$ cat src/rtl/parity_frame_rx.sv
// -----------------------------------------------------------------------------
// parity_frame_rx
// Serial frame receiver: start bit (0), DATA_W data bits LSB first, one parity
// bit, one stop bit (1). The received word and its error flags are held on a
// valid/ready output until the consumer accepts them. Reception never stalls:
// a frame that completes while an unaccepted word is still held is dropped,
// and overrun pulses for one cycle.
//
// Parameters:
//   DATA_W       data bits per frame (4..16)
//   CLKS_PER_BIT clock cycles per serial bit (even, >= 4)
//   ODD_PARITY   0 = even parity, 1 = odd parity
//
// Ports:
//   clk          single clock, rising edge
//   rst_n        asynchronous active-low reset
//   rx           serial line, idle high, asynchronous to clk
//   out_data     received word
//   out_valid    out_data / flags valid
//   out_ready    consumer accepts when out_valid && out_ready
//   out_par_err  parity check failed for the held word
//   out_frm_err  stop bit sampled low for the held word
//   overrun      one-cycle pulse, a completed frame was dropped
//   err_cnt      (only with PARITY_ERR_CNT_EN) saturating count of loaded
//                words carrying a parity or framing error
//
// Optional feature macro: PARITY_ERR_CNT_EN
// -----------------------------------------------------------------------------
module parity_frame_rx #(
    parameter int DATA_W       = 8,
    parameter int CLKS_PER_BIT = 4,
    parameter int ODD_PARITY   = 0
) (
    input  logic              clk,
    input  logic              rst_n,
    input  logic              rx,
    output logic [DATA_W-1:0] out_data,
    output logic              out_valid,
    input  logic              out_ready,
    output logic              out_par_err,
    output logic              out_frm_err,
    output logic              overrun
`ifdef PARITY_ERR_CNT_EN
    ,
    output logic [7:0]        err_cnt
`endif
);

    localparam int CNT_W = $clog2(CLKS_PER_BIT);
    localparam int IDX_W = $clog2(DATA_W);

    localparam logic [CNT_W-1:0] CNT_HALF = CNT_W'(CLKS_PER_BIT / 2 - 1);
    localparam logic [CNT_W-1:0] CNT_FULL = CNT_W'(CLKS_PER_BIT - 1);
    localparam logic [IDX_W-1:0] IDX_LAST = IDX_W'(DATA_W - 1);
    localparam logic             ODD_BIT  = (ODD_PARITY != 0);

    typedef enum logic [2:0] {
        IDLE,
        START,
        DATA,
        PARITY,
        STOP
    } state_t;

    state_t            state, state_nxt;
    logic              rx_meta, rx_s, rx_s_q;
    logic [CNT_W-1:0]  cnt, cnt_nxt;
    logic [IDX_W-1:0]  bit_idx, bit_idx_nxt;
    logic [DATA_W-1:0] shift, shift_nxt;
    logic              par_bit, par_bit_nxt;
    logic              done, done_nxt;
    logic              done_perr, done_perr_nxt;
    logic              done_ferr, done_ferr_nxt;
    logic              tick;

    // Synchronizer plus one extra flop for falling-edge detection; all
    // three idle high so reset release cannot look like a start edge.
    always_ff @(posedge clk or negedge rst_n) begin
        if (!rst_n) begin
            rx_meta <= 1'b1;
            rx_s    <= 1'b1;
            rx_s_q  <= 1'b1;
        end else begin
            rx_meta <= rx;
            rx_s    <= rx_meta;
            rx_s_q  <= rx_s;
        end
    end

    always_ff @(posedge clk or negedge rst_n) begin
        if (!rst_n) begin
            state     <= IDLE;
            cnt       <= '0;
            bit_idx   <= '0;
            shift     <= '0;
            par_bit   <= 1'b0;
            done      <= 1'b0;
            done_perr <= 1'b0;
            done_ferr <= 1'b0;
        end else begin
            state     <= state_nxt;
            cnt       <= cnt_nxt;
            bit_idx   <= bit_idx_nxt;
            shift     <= shift_nxt;
            par_bit   <= par_bit_nxt;
            done      <= done_nxt;
            done_perr <= done_perr_nxt;
            done_ferr <= done_ferr_nxt;
        end
    end

    assign tick = (cnt == '0);

    // The half-bit load on the start edge places every later sample point
    // near the middle of its bit.
    always_comb begin
        state_nxt     = state;
        cnt_nxt       = cnt;
        bit_idx_nxt   = bit_idx;
        shift_nxt     = shift;
        par_bit_nxt   = par_bit;
        done_nxt      = 1'b0;
        done_perr_nxt = done_perr;
        done_ferr_nxt = done_ferr;
        case (state)
            IDLE: begin
                if (rx_s_q && !rx_s) begin
                    state_nxt = START;
                    cnt_nxt   = CNT_HALF;
                end
            end
            START: begin
                if (tick) begin
                    if (!rx_s) begin
                        state_nxt   = DATA;
                        cnt_nxt     = CNT_FULL;
                        bit_idx_nxt = '0;
                    end else begin
                        state_nxt = IDLE;
                    end
                end else begin
                    cnt_nxt = cnt - CNT_W'(1);
                end
            end
            DATA: begin
                if (tick) begin
                    shift_nxt = {rx_s, shift[DATA_W-1:1]};
                    cnt_nxt   = CNT_FULL;
                    if (bit_idx == IDX_LAST) begin
                        state_nxt = PARITY;
                    end else begin
                        bit_idx_nxt = bit_idx + IDX_W'(1);
                    end
                end else begin
                    cnt_nxt = cnt - CNT_W'(1);
                end
            end
            PARITY: begin
                if (tick) begin
                    par_bit_nxt = rx_s;
                    state_nxt   = STOP;
                    cnt_nxt     = CNT_FULL;
                end else begin
                    cnt_nxt = cnt - CNT_W'(1);
                end
            end
            STOP: begin
                if (tick) begin
                    state_nxt     = IDLE;
                    done_nxt      = 1'b1;
                    done_perr_nxt = (^shift) ^ par_bit ^ ODD_BIT;
                    done_ferr_nxt = !rx_s;
                end else begin
                    cnt_nxt = cnt - CNT_W'(1);
                end
            end
            default: state_nxt = IDLE;
        endcase
    end

    // A completion can only be loaded if the output is empty or being
    // accepted this very cycle; otherwise the new frame is dropped.
    always_ff @(posedge clk or negedge rst_n) begin
        if (!rst_n) begin
            out_data    <= '0;
            out_valid   <= 1'b0;
            out_par_err <= 1'b0;
            out_frm_err <= 1'b0;
            overrun     <= 1'b0;
        end else begin
            overrun <= 1'b0;
            if (done) begin
                if (out_valid && !out_ready) begin
                    overrun <= 1'b1;
                end else begin
                    out_data    <= shift;
                    out_par_err <= done_perr;
                    out_frm_err <= done_ferr;
                    out_valid   <= 1'b1;
                end
            end else if (out_valid && out_ready) begin
                out_valid <= 1'b0;
            end
        end
    end

`ifdef PARITY_ERR_CNT_EN
    always_ff @(posedge clk or negedge rst_n) begin
        if (!rst_n) begin
            err_cnt <= '0;
        end else if (done && !(out_valid && !out_ready) &&
                     (done_perr || done_ferr) && (err_cnt != 8'hFF)) begin
            err_cnt <= err_cnt + 8'd1;
        end
    end
`endif

endmodule

$ cat config.mk
export PLATFORM = asap7
export DESIGN_NAME = parity_frame_rx
export DESIGN_NICKNAME = d
export VERILOG_FILES = /design/src/rtl/parity_frame_rx.sv
export SDC_FILE = /design/constraint.sdc
export NUM_CORES = 1
export LEC_CHECK = 0
export ABC_AREA = 1
export CORE_MARGIN = 1.2
export CORE_UTILIZATION = 60
export CORNER = BC
export CTS_CLUSTER_DIAMETER = 10
export DETAILED_ROUTE_END_ITERATION = 10
export DONT_BUFFER_PORTS = 1
export PLACE_DENSITY = 0.84
export SLEW_MARGIN = 15
export SYNTH_ARGS = -nofsm -noshare
export SYNTH_HDL_FRONTEND = slang
export SYNTH_SLANG_ARGS = --single-unit
$ cat constraint.sdc
# times in ps, capacitances in fF
create_clock -name clk -period 230 [get_ports clk]
set_clock_uncertainty 20 [all_clocks]
set_input_delay 34.5 -clock clk [delete_from_list [all_inputs] [get_ports clk]]
set_output_delay 34.5 -clock clk [all_outputs]
set_load 3 [all_outputs]
==> results of run 1 <==
==> worst max-delay path: cells and delay by family (launching register included) <==
family / cells / cell delay, ps
AO/OA/AOI/OAI: 1 / 23
buffers and inverters: 1 / 12
flip-flops: 1 / 57
AND/OR/NAND/NOR: 4 / 69
==> worst paths after layout <==
| kind | startpoint | end | slack (ps) | cells after the start |
|---|---|---|---|---|
| max in group asynchronous | rst_n | rx_s_q$_DFF_PN1_ | 134 | 2 |
| hold / removal | rst_n | out_data[0]$_DFFE_PN0P_ | 5 | 2 |
| setup / recovery | state[1]$_DFFE_PN0P_ | bit_idx[2]$_DFFE_PN0P_ | 34 | 6 |
| min in group clk | rx | rx_meta$_DFF_PN1_ | 10 | 4 |
| hold reg to reg | rx_meta$_DFF_PN1_ | rx_s$_DFF_PN1_ | 12 | 1 |
| setup reg to reg | state[1]$_DFFE_PN0P_ | bit_idx[2]$_DFFE_PN0P_ | 34 | 6 |
==> power by group through the flow <==
| stage | clock, mW | sequential, mW | combinational [mW] |
|---|---|---|---|
| 6_report | 0.142 | 0.391 | 0.557 |
| 4_1_cts | 0.145 | 0.392 | 0.559 |
| 5_1_grt | 0.151 | 0.398 | 0.586 |
| 3_3_place_gp | 0 | 0.396 | 0.547 |
| 3_5_place_dp | 0 | 0.398 | 0.550 |
| 2_1_floorplan | 0 | 0.391 | 0.530 |
==> per-stage QoR <==
step	setup slack, ps	power, mW
6_report	33.9	1.09
4_1_cts	35.1	1.10
3_3_place_gp	39.9	0.943
2_1_floorplan	42.9	0.921
5_1_grt	29.6	1.14
3_5_place_dp	38.6	0.949
==> placed cells by master, fill, tap and decap left out, types with 3 or more instances in the layout <==
cell type,netlist,final
OAI21x1,11,11
AO21x1,21,21
NAND3x1,3,3
AOI21x1,3,3
OR2x2,3,3
AND3x1,4,4
DFFASRHQNx1,35,35
AO21x2,4,4
NOR2x1,22,22
NOR2x2,4,4
BUFx2,2,16
OA21x2,5,5
NAND2x1,12,12
NAND2x2,5,5
XOR2x2,5,5
XNOR2x2,3,3
TIEHIx1,1,35
INVx1,32,32
==> kinds of logic (layout without fill, tap and decap cells) <==
group                  Yosys count  in the layout  share of synthesized area, %
AO/OA/AOI/OAI                   44             44                          16.1
other                            1             35                         0.160
flip-flops                      35             35                          48.7
AND/OR/NAND/NOR                 59             59                          22.4
buffers and inverters           39             52                          8.02
XOR/XNOR                         8              8                          4.71
==> state kept, by name, indices dropped and copies added (netlist names) <==
register,count
out_data,8
par_bit,1
rx_meta,1
done_perr,1
out_valid,1
overrun,1
out_par_err,1
rx_s_q,1
rx_s,1
state,3
shift,8
done_ferr,1
bit_idx,3
cnt,2
done,1
out_frm_err,1
==> Yosys cell counts <==
| library cell | instances | area [sq um] |
|---|---|---|
| OAI21x1 | 11 | 1.28 |
| AOI21x1 | 3 | 0.350 |
| INVx2 | 1 | 0.0583 |
| BUFx12f | 1 | 0.262 |
| INVx1 | 32 | 1.40 |
| AND2x2 | 1 | 0.0875 |
| AND3x2 | 1 | 0.102 |
| BUFx2 | 2 | 0.146 |
| NOR2x1 | 22 | 1.92 |
| BUFx6f | 1 | 0.146 |
| NAND2x2 | 5 | 0.729 |
| NOR3x1 | 1 | 0.160 |
| XOR2x2 | 5 | 0.802 |
| XNOR2x2 | 3 | 0.481 |
| DFFASRHQNx1 | 35 | 13.3 |
| INVx4 | 1 | 0.0875 |
| AND3x1 | 4 | 0.350 |
| NOR2x2 | 4 | 0.583 |
| TIEHIx1 | 1 | 0.0437 |
| OR4x2 | 1 | 0.117 |
| NAND3x1 | 3 | 0.481 |
| AO21x2 | 4 | 0.408 |
| AND2x4 | 1 | 0.146 |
| NAND2x1 | 12 | 1.05 |
| BUFx3 | 1 | 0.0875 |
| AO21x1 | 21 | 1.84 |
| OR3x2 | 1 | 0.102 |
| OA21x2 | 5 | 0.510 |
| OR2x2 | 3 | 0.262 |
==> final cells by class <==
cell class / count / area (sq um)
Clock buffer: 8 / 0.744
Fill cell: 223 / 12.4
Inverter: 34 / 1.55
Multi-Input combinational cell: 111 / 11.8
Sequential cell: 35 / 13.3
Tap cell: 48 / 1.40
Tie cell: 35 / 1.53
Timing Repair Buffer: 10 / 0.744
==> routing by layer <==
layer	vias up	GRT usage (%)
M5	0	2.18
M6	0	0
M2	910	12.1
M1	630	-
M7	-	0
M4	13	2.52
M3	80	11.9
==> results_dict.tcl, run 1 <==
set metrics [dict create \
    status "finished, final reports clean" \
    cts_sinks 35 \
    postRouteAntennaNets 0 \
    worstSetupPathType "register to register" \
    avgRoutedWirePerCell_microns 1.28 \
    tritoncts "built" \
    place_congestion 0.494 \
    die_height_microns 9.14 \
    syn_inst 186 \
    holdWs_ps 5.34 \
    vias 1633 \
    seq_area_frac_synth_pct 48.7 \
    synth_area_per_cell_sq_um 0.147 \
    fin_crit_sh_pct 85.3 \
    fin_nets 236 \
    slowest_delay_ps 57 \
    crit_top_cell "NOR2x2" \
    maxCapViolations 0 \
    yosys_warnings 1 \
    rsz0062_at_grt "no" \
    via_per_inst 5.81 \
    cts_buffer_depth 2 \
    arrival_ps 201 \
    switching_share_pct 43.6 \
    numCtsBuffers 5 \
    die_w_microns 9.14 \
    design.die.area_sq_um 83.5 \
    finalCriticalPeriod_ps 196 \
    core_region_area_sq_um 43.4 \
    track_usage_pct 5.90 \
    crit_slowest_cell "DFFASRHQNx1" \
    syn_to_final_growth_pct 13.7 \
    switchingPower_mw 0.475 \
    initial_core_util_pct 62.8 \
    crit_fanout 6 \
    clock-root-buffer "BUFx2" \
    worstMarginPinSlew_ps 114 \
    grt-ovfl-total 0 \
    drc 0 \
    finalInstanceArea_sq_um 31.0 \
    numPortBuffers 0 \
    drt_wl_total_microns 361 \
    grt_pass1_wl_microns 648 \
    powerDensity_mw_per_mm2 35200 \
    std_cell_rows 24 \
    p_leak_nw 14.0 \
    fin_cells 281 \
    power_frac_comb_pct 51.1 \
    post-dp-hpwl_microns 265 \
    hold_class "input port to async pin" \
    finalHoldViolCount 0 \
    ctsHtreeMaxLevel 2 \
    grt_max_degree 36 \
    path_cells "INVx4 > OR3x2 > NOR2x2 > NOR2x2 > AO21x2 > NAND2x2" \
    max_slew_margin_pct 64.4 \
    ir_drop_uv 5850 \
    p_int_mw 0.615 \
    path_clk_slew_ps 23 \
    utilization_pct 71.4 \
    tns_ps 0 \
    worstPathRequired_ps 235 \
    slew_viol_final 0 \
    wl_m2_microns 136 \
    crit_path_end_kind "register" \
    postPlaceCellArea_sq_um 29.6 \
    clk-insertion-delay-late_ps 38 \
    ys_types 29 \
    max_freq_mhz 5100 \
    cts_resized 0 \
    p_seq_share_pct 35.9 \
    dp_cells 264 \
    startpoint_type "register" \
    first_global_vias 1554 \
    synth_seq_cells 35 \
    drive_gt1_share_pct 23.2 \
    syn_area_sq_um 27.3 \
    top_layer_used "M5" \
    drt-pass1-iter-count 3 \
    setup_viol 0 \
    cts_hold_buf 8 \
    p_clk_share_pct 13.0 \
    io_pins 16 \
    post_cts.repair.setup_buffers 0 \
    m4_length_microns 32 \
    drt-initial-drc-count 31 \
    antennaDiodeCount 0 \
    wl_m3_microns 183 \
]
Note: power is estimated with default switching activity, not from simulation.
==> inputs of run 2 (changes only) <==
--- a/config.mk
+++ b/config.mk
@@ -5,8 +5,7 @@
 export SDC_FILE = /design/constraint.sdc
 export NUM_CORES = 1
 export LEC_CHECK = 0
-export ABC_AREA = 1
-export CORE_MARGIN = 1.2
+export CORE_MARGIN = 2
 export CORE_UTILIZATION = 60
 export CORNER = BC
 export CTS_CLUSTER_DIAMETER = 10
==> run 2 against run 1 <==
First-iteration DRC count fell by 16%. Fmax down 4.9%. Critical endpoint is now state[0]$_DFFE_PN0P_. Worst setup slack got worse by 10 ps. Largest power group unchanged. Critical path depth shrank 1. Global-route usage shrank 1.4 points. Final area down 5.4%. Sequential cell count is the same. Sequential share of layout area grew 2.4 points. Final cell count fell by 8.9%. Non-clock buffer count up 1. Critical path type unchanged. Clock power about the same.
==> results_dict.tcl, run 2 <==
set metrics [dict create \
    fin_nets 213 \
    finalCriticalPeriod_ps 206 \
    fin_crit_sh_pct 89.6 \
    yosys_warnings 1 \
    drc 0 \
    worstSetupPathType "register to register" \
    powerDensity_mw_per_mm2 41700 \
    avgRoutedWirePerCell_microns 1.48 \
    crit_slowest_cell "DFFASRHQNx1" \
    switching_share_pct 38.4 \
    core_region_area_sq_um 39.9 \
    power_mw 1.22 \
    ctsHtreeMaxLevel 2 \
    synth_seq_cells 35 \
    slowest_delay_ps 67 \
    tritoncts "built" \
    cts_sinks 35 \
    initial_core_util_pct 64.0 \
    seq_area_frac_synth_pct 51.9 \
    die_w_microns 10.5 \
    crit_top_cell "NAND2x1" \
    layout_common_cells "DFFASRHQNx1 (35), TIEHIx1 (35), INVx1 (21)" \
    reg2regPathDepth 5 \
    synthTopCellsByArea "DFFASRHQNx1 (52%), OA21x2 (6.8%), NAND2x1 (5.8%)" \
    clock-root-buffer "BUFx2" \
    syn_to_final_growth_pct 14.8 \
    clk-insertion-delay-late_ps 37 \
    p_int_mw 0.754 \
    yosysTopAreaCellShare_pct 51.9 \
    track_usage_pct 4.46 \
    syn_area_sq_um 25.5 \
    slew_viol_final 0 \
    drt-initial-drc-count 26 \
    ir_drop_uv 11700 \
    vias 1521 \
    power_frac_comb_pct 50.6 \
    p_seq_share_pct 37.6 \
    worstMarginPinSlew_ps 111 \
    p_leak_nw 13.5 \
    reg2reg_from "state[2]$_DFFE_PN0P_" \
    rsz0062_at_grt "no" \
    syn_inst 163 \
    r2r_slack_ps 24 \
    drt_wl_total_microns 378 \
    drive_gt1_share_pct 27.1 \
    setup_viol 0 \
    cts_resized 0 \
    std_cell_rows 23 \
    synthFlopType "DFFASRHQNx1" \
    async_reset_ff_share_pct 100 \
    die_height_microns 10.5 \
    ys_types 26 \
    postRouteAntennaNets 0 \
    io_pins 16 \
    via_per_inst 5.94 \
    yosysMostFrequentCell "DFFASRHQNx1" \
    post-dp-hpwl_microns 284 \
    min_from "out_ready" \
    netlist_top_cells_count "DFFASRHQNx1 (35), INVx1 (21), NAND2x1 (17), OA21x2 (17)" \
    numCtsBuffers 5 \
    grt_max_degree 36 \
    worstPathRequired_ps 237 \
    path_clk_slew_ps 22 \
    antennaDiodeCount 0 \
    reg.largest.list "out_data: 8 flops, shift: 8 flops" \
    min_path_cells 4 \
    cts_hold_buf 9 \
    place_congestion 0.550 \
    switchingPower_mw 0.469 \
    holdPathEnd "overrun$_DFF_PN0_" \
    synth_area_per_cell_sq_um 0.157 \
    startpoint_type "register" \
    crit_fanout 8 \
    path_cells "NAND2x1 > OR3x1 > OA211x2 > NAND2x1 > OA21x2" \
    maxCapViolations 0 \
    drt-pass1-iter-count 2 \
    finalHoldViolCount 0 \
    numPortBuffers 0 \
    max_freq_mhz 4850 \
    arrival_ps 213 \
    max_slew_margin_pct 65.2 \
    r2r_end "state[0]$_DFFE_PN0P_" \
    synth_area_leader_cell "DFFASRHQNx1" \
    tns_ps 0 \
    status "finished, final reports clean" \
    crit_path_end_kind "register" \
    hold_class "input port to register" \
    design.die.area_sq_um 111 \
    p_clk_share_pct 11.9 \
    post_cts.repair.setup_buffers 0 \
    grt-ovfl-total 0 \
    first_global_vias 1440 \
    grt_pass1_wl_microns 647 \
    cts_buffer_depth 2 \
]
-- run 2: worst max-delay path by stage --
stage | from | end | slack [ps] | depth (start not counted)
2_1_floorplan | state[0]$_DFFE_PN0P_ | state[0]$_DFFE_PN0P_ | 29 | 6
3_3_place_gp | state[0]$_DFFE_PN0P_ | state[0]$_DFFE_PN0P_ | 32 | 5
3_5_place_dp | state[2]$_DFFE_PN0P_ | state[0]$_DFFE_PN0P_ | 26 | 5
4_1_cts | state[2]$_DFFE_PN0P_ | state[0]$_DFFE_PN0P_ | 25 | 5
5_1_grt | state[2]$_DFFE_PN0P_ | state[0]$_DFFE_PN0P_ | 20 | 5
6_report | state[2]$_DFFE_PN0P_ | state[0]$_DFFE_PN0P_ | 24 | 5
-- run 2: metrics by stage --
stage / setup slack (ps) / instances / area [sq um] / hold WS (ps) / util, %
finish: 23.8 / 256 / 29.3 / 3.99 / 73.5
global route: 20.2 / 256 / 29.3 / 1.65 / 73.5
CTS: 24.7 / 256 / 29.3 / 2.67 / 73.5
global placement: 31.8 / 239 / 27.9 / -1.43 / 69.9
floorplan: 29.4 / 197 / 27.0 / -11.3 / -
detailed placement: 26.4 / 239 / 27.9 / -1.38 / 69.9
-- run 2: logic make-up (layout without fill, tap and decap cells) --
group	after synthesis	after routing	share of synthesized area (%)
and+or+nand+nor	48	48	18.1
other	1	35	0.171
xor gates and xnor gates	9	9	5.71
DFF	35	35	51.9
AOI/OAI and AO/OA	41	41	17.4
buffers and inverters	29	42	6.68
-- run 2: critical path: cells and delay by family, from the launching register on --
family,cells,cell delay (ps)
compound gates,2,50
flops,1,67
simple gates,3,57
-- run 2: area by class of cell --
type	count	area (sq um)
tap	46	1.34
tie	35	1.53
sequential	35	13.3
inverter	23	1.04
fill	186	10.6
timing repair buffer	11	0.831
clock buffer	8	0.787
multi-input combinational	98	10.5
-- run 2: power groups by stage --
| stage | combinational [mW] | clock [mW] | sequential (mW) |
|---|---|---|---|
| 2_1_floorplan | 0.606 | 0 | 0.449 |
| 3_3_place_gp | 0.599 | 0 | 0.462 |
| 3_5_place_dp | 0.609 | 0 | 0.466 |
| 4_1_cts | 0.621 | 0.147 | 0.459 |
| 5_1_grt | 0.644 | 0.154 | 0.465 |
| 6_report | 0.618 | 0.145 | 0.459 |
-- run 2: per-layer routing --
metal | track usage (%) | vias to the layer above | part of all wire [%] | routed length (microns)
M4 | 2.11 | 10 | 7.9 | 30
M7 | 0 | - | 0 | 0
M1 | - | 580 | - | -
M3 | 9.55 | 70 | 53 | 202
M5 | 1.09 | 0 | 1.9 | 7
M2 | 8.86 | 861 | 36 | 137
M6 | 0 | 0 | 0 | 0
==> inputs of run 3 (changes only) <==
--- a/config.mk
+++ b/config.mk
@@ -5,13 +5,15 @@
 export SDC_FILE = /design/constraint.sdc
 export NUM_CORES = 1
 export LEC_CHECK = 0
+export CELL_PAD_IN_SITES_DETAIL_PLACEMENT = 0
+export CELL_PAD_IN_SITES_GLOBAL_PLACEMENT = 1
 export CORE_MARGIN = 2
-export CORE_UTILIZATION = 60
+export CORE_UTILIZATION = 51
 export CORNER = BC
 export CTS_CLUSTER_DIAMETER = 10
 export DETAILED_ROUTE_END_ITERATION = 10
 export DONT_BUFFER_PORTS = 1
-export PLACE_DENSITY = 0.84
+export PLACE_DENSITY = 0.86
 export SLEW_MARGIN = 15
 export SYNTH_ARGS = -nofsm -noshare
 export SYNTH_HDL_FRONTEND = slang
==> run 3 against run 2 <==
The flow now finishes with violations (negative hold slack). Sequential power grew 0.9%. Sequential cell count unchanged. Critical path type unchanged. Non-clock buffer count did not move. Sequential share of layout area decreased by 0.11 points. Count of clock-buffer cells in the layout unchanged. Final area is 0.25% higher. Die area is 11% higher. Final cell count increased by 1.6%. Clock power hardly changed. Critical endpoint unchanged. Highest routed layer unchanged. Via count up 1.6%. Worst setup slack worse by 0.19 ps. Hold slack worse by 4.0 ps.
==> results_dict.tcl, run 3 (synthesis gave the netlist of run 2 again) <==
set metrics [dict create \
    dp_cells 243 \
    max_slew_margin_pct 59.2 \
    fin_nets 213 \
    via_per_inst 5.95 \
    p_int_mw 0.750 \
    slowest_delay_ps 64 \
    vias 1546 \
    crit_fanout 7 \
    place_ws_ps 27.8 \
    reg.largest.list "out_data: 8 flops, shift: 8 flops" \
    reg2reg_from "state[1]$_DFFE_PN0P_" \
    crit_buf_inv 0 \
    maxCapViolations 0 \
    drive_gt1_share_pct 27.1 \
    p_leak_nw 13.5 \
    status "finished, violations left" \
    rsz0062_at_grt "no" \
    grt-ovfl-total 0 \
    first_global_vias 1398 \
    ir_drop_uv 7870 \
    worstSetupPathType "register to register" \
    max_freq_mhz 4850 \
    std_cell_rows 25 \
    numPortBuffers 0 \
    cts_hold_buf 9 \
    clock-root-buffer "BUFx2" \
    switching_share_pct 38.3 \
    die_w_microns 11.1 \
    place_congestion 0.550 \
    tritoncts "built" \
    holdWs_ps -0.00375 \
    initial_core_util_pct 53.9 \
    hold_class "input port to async pin" \
    crit_family "flip-flops" \
    power_mw 1.22 \
    finalHoldViolCount 1 \
    startpoint_type "register" \
    path_clk_slew_ps 23 \
    path_cells "AND2x2 > XNOR2x2 > OA211x2 > NAND2x1 > OA21x2" \
    fin_crit_sh_pct 89.7 \
    cts_buffer_depth 2 \
    grt_pass1_wl_microns 644 \
    avgRoutedWirePerCell_microns 1.45 \
    powerDensity_mw_per_mm2 41300 \
    finalCriticalPeriod_ps 206 \
    violations "negative hold slack" \
    syn_to_final_growth_pct 15.1 \
    post-dp-hpwl_microns 276 \
    path_depth 5 \
    startpoint "state[1]$_DFFE_PN0P_" \
    worstPathRequired_ps 237 \
    clk-insertion-delay-late_ps 37 \
    reg2regPathDepth 5 \
    fin_cells 260 \
    drt-initial-drc-count 34 \
    post_cts.repair.setup_buffers 0 \
    grt_max_degree 36 \
    core_region_area_sq_um 47.4 \
    r2r_slack_ps 24 \
    die_height_microns 11.1 \
    p_clk_share_pct 11.8 \
    cts_sinks 35 \
    arrival_ps 213 \
    layout_setup_ws_ps 23.6 \
    crit_path_end_kind "register" \
    cts_resized 0 \
    drt_wl_total_microns 376 \
    crit_slowest_cell "DFFASRHQNx1" \
    power_frac_comb_pct 50.1 \
    switchingPower_mw 0.465 \
    drt-pass1-iter-count 2 \
    drc 0 \
    ctsHtreeMaxLevel 2 \
    slew_viol_final 0 \
    io_pins 16 \
    worstMarginPinSlew_ps 131 \
    postRouteAntennaNets 0 \
    tns_ps 0 \
    track_usage_pct 3.97 \
    numCtsBuffers 5 \
    endpoint "state[0]$_DFFE_PN0P_" \
    design.die.area_sq_um 123 \
    layout_common_cells "DFFASRHQNx1 (35), TIEHIx1 (35), INVx1 (21)" \
    setup_viol 0 \
    r2r_end "state[0]$_DFFE_PN0P_" \
    p_seq_share_pct 38.1 \
    antennaDiodeCount 0 \
]
==> run 3: changes by cell type in the layout (fill, tap and decap cells not counted) <==
cell | before | now
BUFx12 | 0 | 1
BUFx2 | 15 | 16
BUFx8 | 2 | 0
==> run 3: cell type report <==
class,count,area (sq um)
clock buffers,8,0.744
repair buffers,11,0.831
tie cells,35,1.53
well taps,50,1.46
flip-flops and latches,35,13.3
multi-input cells,98,10.5
inverters,23,1.04
fillers,241,18.0
==> run 3: worst register-to-register path: cells and delay by family, from the launching register on <==
kind | cells | stage delay (ps)
flops | 1 | 64
compound gates | 2 | 48
xor+xnor | 1 | 29
simple gates | 2 | 35
==> run 3: how the worst min path moves through the flow <==
stage,startpoint,to,slack [ps],cells past startpoint
5_1_grt,rst_n,overrun$_DFF_PN0_,0.9,2
3_3_place_gp,rst_n,overrun$_DFF_PN0_,-1,0
2_1_floorplan,rst_n,rx_meta$_DFF_PN1_,-11,0
4_1_cts,out_ready,overrun$_DFF_PN0_,2,4
3_5_place_dp,rst_n,overrun$_DFF_PN0_,-1,0
6_report,rst_n,out_frm_err$_DFFE_PN0P_,-0.004,2
==> run 3: power groups by stage <==
stage | combinational [mW] | sequential [mW] | clock [mW]
global route | 0.637 | 0.470 | 0.152
detailed placement | 0.602 | 0.470 | 0
finish | 0.609 | 0.463 | 0.143
floorplan | 0.606 | 0.449 | 0
global placement | 0.596 | 0.468 | 0
CTS | 0.613 | 0.463 | 0.145
==> run 3: per-layer routing <==
metal	track usage [%]	up-vias	wire [microns]
M1	-	580	-
M2	8.16	881	136
M3	8.10	75	192
M4	1.96	10	38
M5	1.07	0	9
M6	0	0	0
M7	0	-	0
==> run 3: stage by stage <==
step	util [%]	instance area (sq um)
after detailed placement	59.1	28.0
after global routing	62.0	29.4
final	62.0	29.4
after global placement	59.1	28.0
after CTS	62.0	29.4
after floorplan	-	27.0
